--- src/rtl/var_delay_line.sv ---
// var_delay_line: WIDTH-bit, DEPTH-stage stallable delay line with per-word valid,
// flush, runtime output tap and registered occupancy. Optional: VAR_DELAY_LINE_ZERO_INVALID_EN.
module var_delay_line #(
  parameter int               WIDTH     = 8,
  parameter int               DEPTH     = 4,
  parameter logic [WIDTH-1:0] RESET_VAL = '0,
  localparam int              TW        = (DEPTH > 2) ? $clog2(DEPTH) : 1,
  localparam int              FW        = $clog2(DEPTH + 1)
) (
  input  logic             clk,
  input  logic             rst,
  input  logic             en,
  input  logic             flush,
  input  logic [WIDTH-1:0] d,
  input  logic             d_valid,
  input  logic [TW-1:0]    tap,
  output logic [WIDTH-1:0] q,
  output logic             q_valid,
  output logic [FW-1:0]    fill
);

  localparam logic [TW:0]   DEPTH_W  = (TW + 1)'(DEPTH);
  localparam logic [TW-1:0] LAST_TAP = TW'(DEPTH - 1);

  logic [WIDTH-1:0] data_p [DEPTH];
  logic [DEPTH-1:0] vld_p;
  logic [DEPTH-1:0] vld_nxt;
  logic [TW-1:0]    ts;

  function automatic logic [FW-1:0] popcount(input logic [DEPTH-1:0] v);
    logic [FW-1:0] c;
    c = '0;
    for (int i = 0; i < DEPTH; i++) c = c + FW'(v[i]);
    return c;
  endfunction

  // Out-of-range taps select the last stage
  function automatic logic [TW-1:0] clamp_tap(input logic [TW-1:0] t);
    if ({1'b0, t} < DEPTH_W) return t;
    return LAST_TAP;
  endfunction

  always_comb begin
    vld_nxt = vld_p;
    if (rst || flush)
      vld_nxt = '0;
    else if (en)
      vld_nxt = {vld_p[DEPTH-2:0], d_valid};
  end

  // Stage boundary: shift register, valid vector and occupancy all advance together
  always_ff @(posedge clk) begin
    vld_p <= vld_nxt;
    fill  <= popcount(vld_nxt);
    if (rst || flush) begin
      for (int i = 0; i < DEPTH; i++) data_p[i] <= RESET_VAL;
    end else if (en) begin
      data_p[0] <= d;
      for (int i = 1; i < DEPTH; i++) data_p[i] <= data_p[i-1];
    end
  end

  assign ts      = clamp_tap(tap);
  assign q_valid = vld_p[ts];

`ifdef VAR_DELAY_LINE_ZERO_INVALID_EN
  assign q = vld_p[ts] ? data_p[ts] : RESET_VAL;
`else
  assign q = data_p[ts];
`endif

endmodule
--- config.mk ---
export PLATFORM = ihp-sg13g2
export DESIGN_NAME = var_delay_line
export DESIGN_NICKNAME = d
export VERILOG_FILES = /design/src/rtl/var_delay_line.sv
export SDC_FILE = /design/constraint.sdc
export NUM_CORES = 1
export LEC_CHECK = 0
export CORE_MARGIN = 20
export CORE_UTILIZATION = 47
export DETAILED_ROUTE_END_ITERATION = 6
export DONT_BUFFER_PORTS = 1
export GPL_ROUTABILITY_DRIVEN = 0
export RECOVER_POWER = 25
export SETUP_SLACK_MARGIN = 0.4
export SLEW_MARGIN = 20
export SYNTH_ARGS = -nofsm -noshare
export SYNTH_HDL_FRONTEND = slang
export SYNTH_SLANG_ARGS = --single-unit
--- constraint.sdc ---
create_clock -name clk -period 0.9 [get_ports clk]
set_input_delay 0.135 -clock clk [delete_from_list [all_inputs] [get_ports clk]]
set_output_delay 0.135 -clock clk [all_outputs]
set_load 0.05 [all_outputs]
==> impl_results.md, run 1 <==
- Result of the run: complete, no violations
- Critical path's slowest cell: mux4_1
- Mapped Cells: 184
- Top Family by Delay on Critical Path: multiplexers
- Most used cells in the layout excluding fill and tap cells: tiehi (39), nand2b_1 (36), dfrbpq_2 (30)
- Cell taking the most area after synthesis: dfrbpq_1
- Clock edge transition at the registers on the reported setup and hold paths: 0.04 ns
- Pre-CTS setup slack: 0.0941 ns
- Clock tree from TritonCTS: done
- Worst R2R Setup Slack: 0.06 ns
- Clock Latency Late Sink: 0.22 ns
- Die X: 126 um
- Cell Rows: 22
- Worst setup SP type: flop
- Total half-perimeter wirelength after legalization and detailed placement: 3730 um
- Sum of routed wire segments on Metal2: 3620 um
- Fraction of post-synthesis cell area in the top cell type by area: 55.1%
- Transition time at the pin with the least slew margin: 0.244 ns
- Largest stage delay on the critical path: 0.34 ns
- Worst Clk Skew: 0.00265 ns
- Critical hold path startpoint: d[5]
- Clock period minus final worst setup slack: 0.890 ns
- Number of remaining DRC errors: 0
- Setup Crit Path Kind: flop to output pin
- First-pass GRT wire length: 8750 um
- Cell area power density: 768 nW/um^2
- Minimum setup slack in the final design: 0.00994 ns
- Worst slew margin: 90.3%
- CTS HTree Levels: 3
- Setup repair after global routing missed its margin: true
- Worst r2r path cells: 6
- Routed via count: 1398
- Buffer type at the clock tree root: buf_4
- Relative contribution of combinational cells to total power: 5.0%
- DRT Pass-1 Iters: 4
- Routed WL: 6020 um
- Number of failing setup endpoints in the final timing report: 0
- Post-route fraction of the period consumed by the critical path: 98.9%
- Die footprint: 15800 sq um
- Post-Syn Area per Cell: 18.8 sq um
- Register area share after synthesis: 55.1%
- Highest fanout seen on the critical path: 2
- Sequential fraction of design power: 72.1%
- Endpoint with the worst hold slack: data_p[0][5]
- Net switching share of the total power: 14.1%
- Worst reg2reg path endpoint: fill[1]
- Max-fanout violation count: 0
- Hold Path Depth: 2
- Post-synthesis cell type count: 20
- Total overflow reported by the global router: 0
- Vias/cell: 5.61
- Max-slew violations: 0
- Initial core utilization: 48.8%
- Cell internal power dissipation: 2.84 mW
- Metal3 routed wirelength: 2330 um
- Most common cell after layout, fill and taps aside: tiehi
- LEAKAGE: 196 nW
- Most area-consuming cells after synthesis: dfrbpq_1 (55%), mux4_1 (9.9%), nand2b_1 (9.4%)
- Number of buffer and inverter stages on the critical path: 0
- Number of antenna violations at the first check in global routing: 0
- Max-cap check violation count: 0
- Proportion of power drawn by the clock network: 22.9%
- I/O Buffers: 0
- Post-synthesis instance area: 3470 sq um
- Switching power: 465 uW
- Worst hold slack: 0.0214 ns
- Launch point of the worst reg-to-reg path: vld_p[1]
- Maximum achievable frequency: 1.12 GHz
- Die outline height: 126 um
- Hold Path Class: input pin to flop
- Arrival time worst endpoint: 0.76 ns
- Worst vdd ir: 8420 uV
- Well-tap cell count: 0
- Diode count: 0
- Clock tree sinks: 39
- Metal4 Routed Length: 73 um
- Required time of the critical path: 0.76 ns
- Largest net degree at the start of global routing: 74
- Clock Tree Buf Depth: 2
- Number of nets in the layout: 265
- Number of hold-slack violations in the final timing report: 0
- Cell count along the critical path: 1
- Area delta synth->final: 24.0%
- Total design power: 3.30 mW
- Layout Utilization: 60.5%
- Number of warnings reported in the yosys synthesis log: 1
- DRT iter0 DRCs: 84
- Worst setup EP type: output pin
- I/O Pins: 27
- Number of CTS-inserted buffers: 9
- Overall global routing resource usage: 5.07%
- Crit-path cells: mux4_1
- Core Footprint: 7110 sq um
- Antenna-violating nets left: 0
- Post-synthesis sequential element count: 39
- Number of global-route vias before repair: 1388
- Routed wire per std cell: 24.2 um
- Fraction of layout cells with a size suffix above 1: 34.5%
==> layer usage <==
metal / share of wire, % / vias up / global-route usage, %
Metal1: - / 749 / -
Metal2: 60 / 635 / 13.8
Metal3: 39 / 14 / 7.35
Metal4: 1.2 / 0 / 0
Metal5: 0 / - / 0
==> power groups by stage <==
| stage | Combinational [mW] | Clock (mW) | Sequential (mW) |
|---|---|---|---|
| 5_1_grt | 0.176 | 0.837 | 2.38 |
| 3_5_place_dp | 0.137 | 0 | 2.40 |
| 4_1_cts | 0.147 | 0.767 | 2.38 |
| 6_report | 0.165 | 0.755 | 2.38 |
| 2_1_floorplan | 0.185 | 0 | 2.40 |
| 3_3_place_gp | 0.134 | 0 | 2.40 |
==> synth_stat cells, drive strengths merged <==
cell type,instances
nand2b,36
and2,1
nor3,3
nor2,2
xnor2,2
mux2,1
a21oi,36
buf,14
and4,1
mux4,9
nand2,36
tiehi,1
a22oi,1
dfrbpq,39
or2,2
==> logic make-up after synthesis <==
family	Yosys count	share of synthesized area, %
AO/OA/AOI/OAI	37	10.0
XOR/XNOR	2	0.837
other	1	0.209
multiplexers	10	10.4
AND/OR/NAND/NOR	81	19.6
flip-flops	39	55.1
buffers and inverters	14	3.82
==> through the flow <==
| stage | setup TNS (ns) | instance area, sq um | cells |
|---|---|---|---|
| 2_1_floorplan | 0 | 3850 | 222 |
| 3_3_place_gp | 0 | 3660 | 214 |
| 3_5_place_dp | 0 | 3660 | 214 |
| 4_1_cts | 0 | 4040 | 241 |
| 5_1_grt | -0.175 | 4300 | 249 |
| 6_report | 0 | 4300 | 249 |
==> sequential cells by signal, summed over array words and instances (netlist names) <==
register	cells
fill	3
vld_p	4
data_p	32
==> how the worst max path moves through the flow <==
stage	end	startpoint
after floorplan	fill[1]	en
after global placement	data_p[0][5]	rst
after detailed placement	data_p[3][7]	rst
after CTS	q[0]	data_p[1][0]
after global routing	q[0]	data_p[3][0]
final	q[6]	data_p[2][6]
==> timing repair <==
action | CTS | global route
setup endpoints to repair | 46 | 43
setup buffers | 17 | 7
endpoints found under the hold margin | 0 | 1
hold buffers | 0 | 1
pin swaps | 17 | 14
gates resized for setup | 45 | 43
==> layout make-up <==
| cell class | count | area, sq um |
|---|---|---|
| clock buffers | 9 | 131 |
| clock inverters | 1 | 5.44 |
| fillers | 376 | 2810 |
| multi-input cells | 130 | 1550 |
| flip-flops and latches | 39 | 1970 |
| tie cells | 39 | 283 |
| repair buffers | 31 | 361 |
No activity file was read; power rests on OpenSTA's default activity.
==> run 2: changes to the inputs <==
--- a/config.mk
+++ b/config.mk
@@ -5,11 +5,12 @@
 export SDC_FILE = /design/constraint.sdc
 export NUM_CORES = 1
 export LEC_CHECK = 0
+export BUFFER_PORTS_ARGS = -buffer_cell sg13g2_buf_2
 export CORE_MARGIN = 20
 export CORE_UTILIZATION = 47
 export DETAILED_ROUTE_END_ITERATION = 6
-export DONT_BUFFER_PORTS = 1
 export GPL_ROUTABILITY_DRIVEN = 0
+export PLACE_DENSITY = 0.69
 export RECOVER_POWER = 25
 export SETUP_SLACK_MARGIN = 0.4
 export SLEW_MARGIN = 20
==> run 2 against run 1 <==
  * Global-route usage up 0.54 points
  * Fmax up 0.88%
  * Die area unchanged
  * Critical path depth up 1
  * First-iteration DRC count down 27%
  * Clock power down 0.8%
  * Highest routed layer unchanged
  * Sequential power about the same
  * Core utilization up 12 points
  * Hold slack better by 0.058 ns
  * Cell count up 19%
==> impl_results.md, run 2 (synthesis gave the netlist of run 1 again) <==
- I/O Pins: 27
- Minimum setup slack in the final design: 0.0177 ns
- Worst Clk Skew: 0.00441 ns
- Number of antenna violations at the first check in global routing: 0
- Clock edge transition at the registers on the reported setup and hold paths: 0.04 ns
- Die footprint: 15800 sq um
- Number of nets in the layout: 312
- Crit-path cells: mux4_1, buf_8
- Layout Cell Area excl Fill: 5160 sq um
- Buffer type at the clock tree root: buf_4
- Sum of routed wire segments on Metal2: 3820 um
- Accumulated negative setup slack: 0 ns
- Worst setup SP type: flop
- Total half-perimeter wirelength after legalization and detailed placement: 4010 um
- Clock Tree Buf Depth: 2
- Core Footprint: 7110 sq um
- Clock tree from TritonCTS: done
- Max reg flops: 32
- Fraction of layout cells with a size suffix above 1: 42.9%
- Result of the run: complete, no violations
- Clock Latency Late Sink: 0.23 ns
- Largest stage delay on the critical path: 0.21 ns
- LEAKAGE: 167 nW
- Routed via count: 1495
- Routed WL: 6310 um
- Cell Rows: 22
- Arrival time worst endpoint: 0.75 ns
- Setup Crit Path Kind: flop to output pin
- CTS HTree Levels: 3
- Worst vdd ir: 5140 uV
- Max-fanout violation count: 0
- Biggest registers after layout: data_p x32, vld_p x4, fill x3
- Top layer used by detailed routing: Metal4
- Worst slew margin: 92.5%
- Highest fanout seen on the critical path: 2
- Metal4 Routed Length: 42 um
- Die outline height: 126 um
- Number of failing setup endpoints in the final timing report: 0
- Standard cell area after detailed placement: 4090 sq um
- Hold buffer count at cts: 0
- Worst R2R Setup Slack: 0.08 ns
- Well-tap cell count: 0
- I/O Buffers: 26
- DRT Pass-1 Iters: 4
- Sequential fraction of design power: 68.9%
- Total overflow reported by the global router: 0
- Relative contribution of combinational cells to total power: 9.4%
- Number of remaining DRC errors: 0
- Area delta synth->final: 48.9%
- Worst hold slack: 0.0791 ns
- Top Family by Delay on Critical Path: multiplexers
- Cell internal power dissipation: 2.93 mW
- Cell area power density: 669 nW/um^2
- Maximum achievable frequency: 1.13 GHz
- Proportion of power drawn by the clock network: 21.7%
- Setup repair after global routing missed its margin: true
- Most used cells in the layout excluding fill and tap cells: tiehi (39), nand2b_1 (35), dfrbpq_2 (28)
- Clock period minus final worst setup slack: 0.882 ns
- First-pass GRT wire length: 9680 um
- Overall global routing resource usage: 5.61%
- Number of hold-slack violations in the final timing report: 0
- Number of buffer and inverter stages on the critical path: 1
- Worst setup EP type: output pin
- Largest net degree at the start of global routing: 9
- Most common cell after layout, fill and taps aside: tiehi
- Pre-CTS setup slack: 0.00442 ns
- Required time of the critical path: 0.76 ns
- Number of CTS-inserted buffers: 9
- Max-cap check violation count: 0
- Number of global-route vias before repair: 1578
- Max-slew violations: 0
- Transition time at the pin with the least slew margin: 0.188 ns
- Die X: 126 um
- Critical path's slowest cell: mux4_1
- Antenna-violating nets left: 0
- Vias/cell: 5.05
- Final-layout fill cell count: 309
- Initial core utilization: 48.8%
- Metal3 routed wirelength: 2440 um
- Net switching share of the total power: 15.1%
- Largest register by flop count: data_p
- Switching power: 521 uW
- Routed wire per std cell: 21.3 um
- Hold Path Class: input pin to flop
- Clock tree sinks: 39
- DRT iter0 DRCs: 61
- Diode count: 0
- Post-route fraction of the period consumed by the critical path: 98.0%
-- run 2: tightest hold or removal path: cells and delay by family --
| kind | cells | cell delay [ns] |
|---|---|---|
| AND/OR/NAND/NOR | 1 | 0.03 |
| AO/OA/AOI/OAI | 1 | 0.05 |
| buffers and inverters | 1 | 0.06 |
-- run 2: worst paths after layout --
check	start	end	depth (start not counted)
worst max register to register	vld_p[2]	fill[0]	5
worst min register to register	data_p[2][1]	data_p[3][1]	2
worst max-delay path	vld_p[2]	q_valid	2
worst min-delay path	d[3]	data_p[0][3]	3
-- run 2: power by group through the flow --
stage | Combinational, mW | Clock (mW) | Sequential, mW
finish | 0.326 | 0.749 | 2.38
global route | 0.348 | 0.842 | 2.37
CTS | 0.306 | 0.779 | 2.37
detailed placement | 0.234 | 0 | 2.40
global placement | 0.233 | 0 | 2.40
floorplan | 0.185 | 0 | 2.40
-- run 2: repair_timing --
action                     4_1_cts  5_1_grt
setup endpoints to repair       51       48
resized for setup               94       46
pin swaps                       11       21
cloned                           0        0
setup buffers                   17       13
-- run 2: routing by layer --
metal | vias to the layer above | GRT usage (%)
Metal1 | 843 | -
Metal2 | 645 | 15.5
Metal3 | 7 | 7.89
Metal4 | 0 | 0
Metal5 | - | 0
-- run 2: through the flow --
step,util (%),power (mW),instances
detailed placement,57.5,2.63,256
floorplan,-,2.58,222
global placement,57.5,2.63,256
global route,72.7,3.56,296
finish,72.7,3.45,296
CTS,68.9,3.46,283
-- run 2: layout make-up --
cell class	count	area, sq um	area share, %
flip-flops and latches	39	1960	38.0
multi-input cells	130	1580	30.7
repair buffers	78	1200	23.2
tie cells	39	283	5.48
clock buffers	9	131	2.53
clock inverters	1	5.44	0.105
==> run 3: changes to the inputs <==
--- a/config.mk
+++ b/config.mk
@@ -10,7 +10,7 @@
 export CORE_UTILIZATION = 47
 export DETAILED_ROUTE_END_ITERATION = 6
 export GPL_ROUTABILITY_DRIVEN = 0
-export PLACE_DENSITY = 0.69
+export PLACE_DENSITY = 0.68
 export RECOVER_POWER = 25
 export SETUP_SLACK_MARGIN = 0.4
 export SLEW_MARGIN = 20
==> constraint.sdc (replaced) <==
create_clock -name clk -period 0.93 [get_ports clk]
set_input_delay 0.1395 -clock clk [delete_from_list [all_inputs] [get_ports clk]]
set_output_delay 0.1395 -clock clk [all_outputs]
set_load 0.05 [all_outputs]
==> run 3 against run 2 <==
  * Core utilization is 1.0 points lower
  * Via count is 3.2% higher
  * Sequential cell count stayed put
  * Clock power is 2% lower
  * Non-clock buffer count is 2 lower
  * Count of clock-buffer cells in the layout stayed put
  * Global-route usage is 0.35 points lower
  * Sequential power is 3% lower
  * Critical endpoint unchanged
==> impl_results.md, run 3 (synthesis gave the netlist of run 1 again) <==
- Well-tap cell count: 0
- Cell internal power dissipation: 2.84 mW
- I/O Pins: 27
- Number of hold-slack violations in the final timing report: 0
- Metal3 routed wirelength: 2550 um
- Core Footprint: 7110 sq um
- Worst Clk Skew: 0.00226 ns
- Max-cap check violation count: 0
- Clock period minus final worst setup slack: 0.910 ns
- Area used by multi-input combinational logic: 1530 sq um
- DRT Pass-1 Iters: 4
- Sequential fraction of design power: 68.7%
- Clock tree from TritonCTS: done
- Routed WL: 6090 um
- DRT iter0 DRCs: 59
- Overall global routing resource usage: 5.25%
- Worst r2r path cells: 5
- Pre-CTS setup slack: 0.0388 ns
- Buffer type at the clock tree root: buf_4
- Number of CTS-inserted buffers: 9
- Clock Latency Late Sink: 0.23 ns
- Die outline height: 126 um
- Final-layout fill cell count: 320
- Worst vdd ir: 8060 uV
- I/O Buffers: 26
- Diode count: 0
- Biggest registers after layout: data_p x32, vld_p x4, fill x3
- Arrival time worst endpoint: 0.77 ns
- Vias/cell: 5.25
- Largest net degree at the start of global routing: 9
- CTS HTree Levels: 3
- Transition time at the pin with the least slew margin: 0.190 ns
- Maximum achievable frequency: 1.10 GHz
- Fraction of layout cells with a size suffix above 1: 41.5%
- Number of antenna violations at the first check in global routing: 0
- First-pass GRT wire length: 9130 um
- Critical hold path startpoint: d[4]
- Required time of the critical path: 0.79 ns
- Initial core utilization: 48.8%
- Minimum setup slack in the final design: 0.0197 ns
- Number of global-route vias before repair: 1570
- Post-route fraction of the period consumed by the critical path: 97.9%
- Worst R2R Setup Slack: 0.08 ns
- Worst slew margin: 92.4%
- Die footprint: 15800 sq um
- Highest fanout seen on the critical path: 5
- Proportion of power drawn by the clock network: 21.9%
- Net switching share of the total power: 15.3%
- Routed via count: 1543
- Hold Path Depth: 3
- Cell Rows: 22
- Number of remaining DRC errors: 0
- Most common cell after layout, fill and taps aside: tiehi
- Largest register by flop count: data_p
- Worst reg2reg path endpoint: fill[1]
- Max-slew violations: 0
- Accumulated negative setup slack: 0 ns
- Result of the run: complete, no violations
- Routed wire per std cell: 20.7 um
- Antenna-violating nets left: 0
- Cell area power density: 659 nW/um^2
- Metal4 Routed Length: 28 um
- Switching power: 513 uW
- Most used cells in the layout excluding fill and tap cells: tiehi (39), nand2b_1 (36), dfrbpq_2 (33)
- Die X: 126 um
- Launch point of the worst reg-to-reg path: vld_p[1]
- Layout Utilization: 71.6%
- Final Instance Count excl. Fillers: 294
- Max-fanout violation count: 0
- Setup repair after global routing missed its margin: true
- Worst setup SP type: flop
- Clock Tree Buf Depth: 2
- Total area of sequential cells: 1970 sq um
- Total half-perimeter wirelength after legalization and detailed placement: 3980 um
- Hold Path Class: input pin to flop
- LEAKAGE: 167 nW
- Number of nets in the layout: 310
- Clock tree sinks: 39
- Worst setup EP type: output pin
- Relative contribution of combinational cells to total power: 9.4%
- Area delta synth->final: 46.7%
- Endpoint with the worst hold slack: data_p[0][4]
- Setup Crit Path Kind: flop to output pin
- Number of placed cells counting well taps: 256
- Worst hold slack: 0.0775 ns
- Total overflow reported by the global router: 0
- Sum of routed wire segments on Metal2: 3510 um
- Max reg flops: 32
- Clock edge transition at the registers on the reported setup and hold paths: 0.04 ns
- Number of failing setup endpoints in the final timing report: 0
## run 3: cell types whose count changed in the layout (fill, tap and decap cells not counted), sizes merged
cell	before	now
buf	87	85
## run 3: worst max-delay path by stage
stage,to,cells past startpoint,start,slack (ns)
floorplan,fill[1],5,en,0.17
global placement,q[1],4,tap[0],0.05
detailed placement,data_p[0][2],5,rst,0.04
CTS,q[6],2,data_p[2][6],0.04
global route,q_valid,2,vld_p[0],-0.02
finish,q_valid,2,vld_p[0],0.02
## run 3: worst max-delay path, cell delays in order (launching register included)
cell      delay [ns]
dfrbpq_2        0.21
mux4_1          0.22
buf_8           0.11
## run 3: routing by layer
metal | global-route usage (%) | part of all wire, % | up-vias
Metal5 | 0 | 0 | -
Metal3 | 8.20 | 42 | 9
Metal1 | - | - | 841
Metal4 | 0 | 0.46 | 0
Metal2 | 13.5 | 58 | 693
## run 3: per-stage QoR
| stage | total power, mW | area (sq um) |
|---|---|---|
| final | 3.35 | 5090 |
| after global routing | 3.46 | 5090 |
| after CTS | 3.34 | 4740 |
| after detailed placement | 2.55 | 4080 |
| after global placement | 2.54 | 4080 |
| after floorplan | 2.50 | 3850 |
## run 3: timing repair
action | CTS | global route
setup buffers | 17 | 11
setup endpoints to repair | 46 | 43
endpoints found under the hold margin | 0 | 0
hold buffers | 0 | 0
gates resized for setup | 70 | 68
pin swaps | 3 | 9
## run 3: layout make-up
class                   instances  share of cell area (%)
clock inverters                 1                   0.107
multi-input cells             130                    30.1
flip-flops and latches         39                    38.7
clock buffers                   9                    2.57
tie cells                      39                    5.56
repair buffers                 76                    23.0
## run 3: power by group through the flow
| stage | logic [mW] | clock network, mW | registers [mW] |
|---|---|---|---|
| 6_report | 0.317 | 0.734 | 2.30 |
| 4_1_cts | 0.284 | 0.759 | 2.30 |
| 5_1_grt | 0.338 | 0.824 | 2.30 |
| 3_3_place_gp | 0.225 | 0 | 2.32 |
| 2_1_floorplan | 0.179 | 0 | 2.32 |
| 3_5_place_dp | 0.226 | 0 | 2.32 |
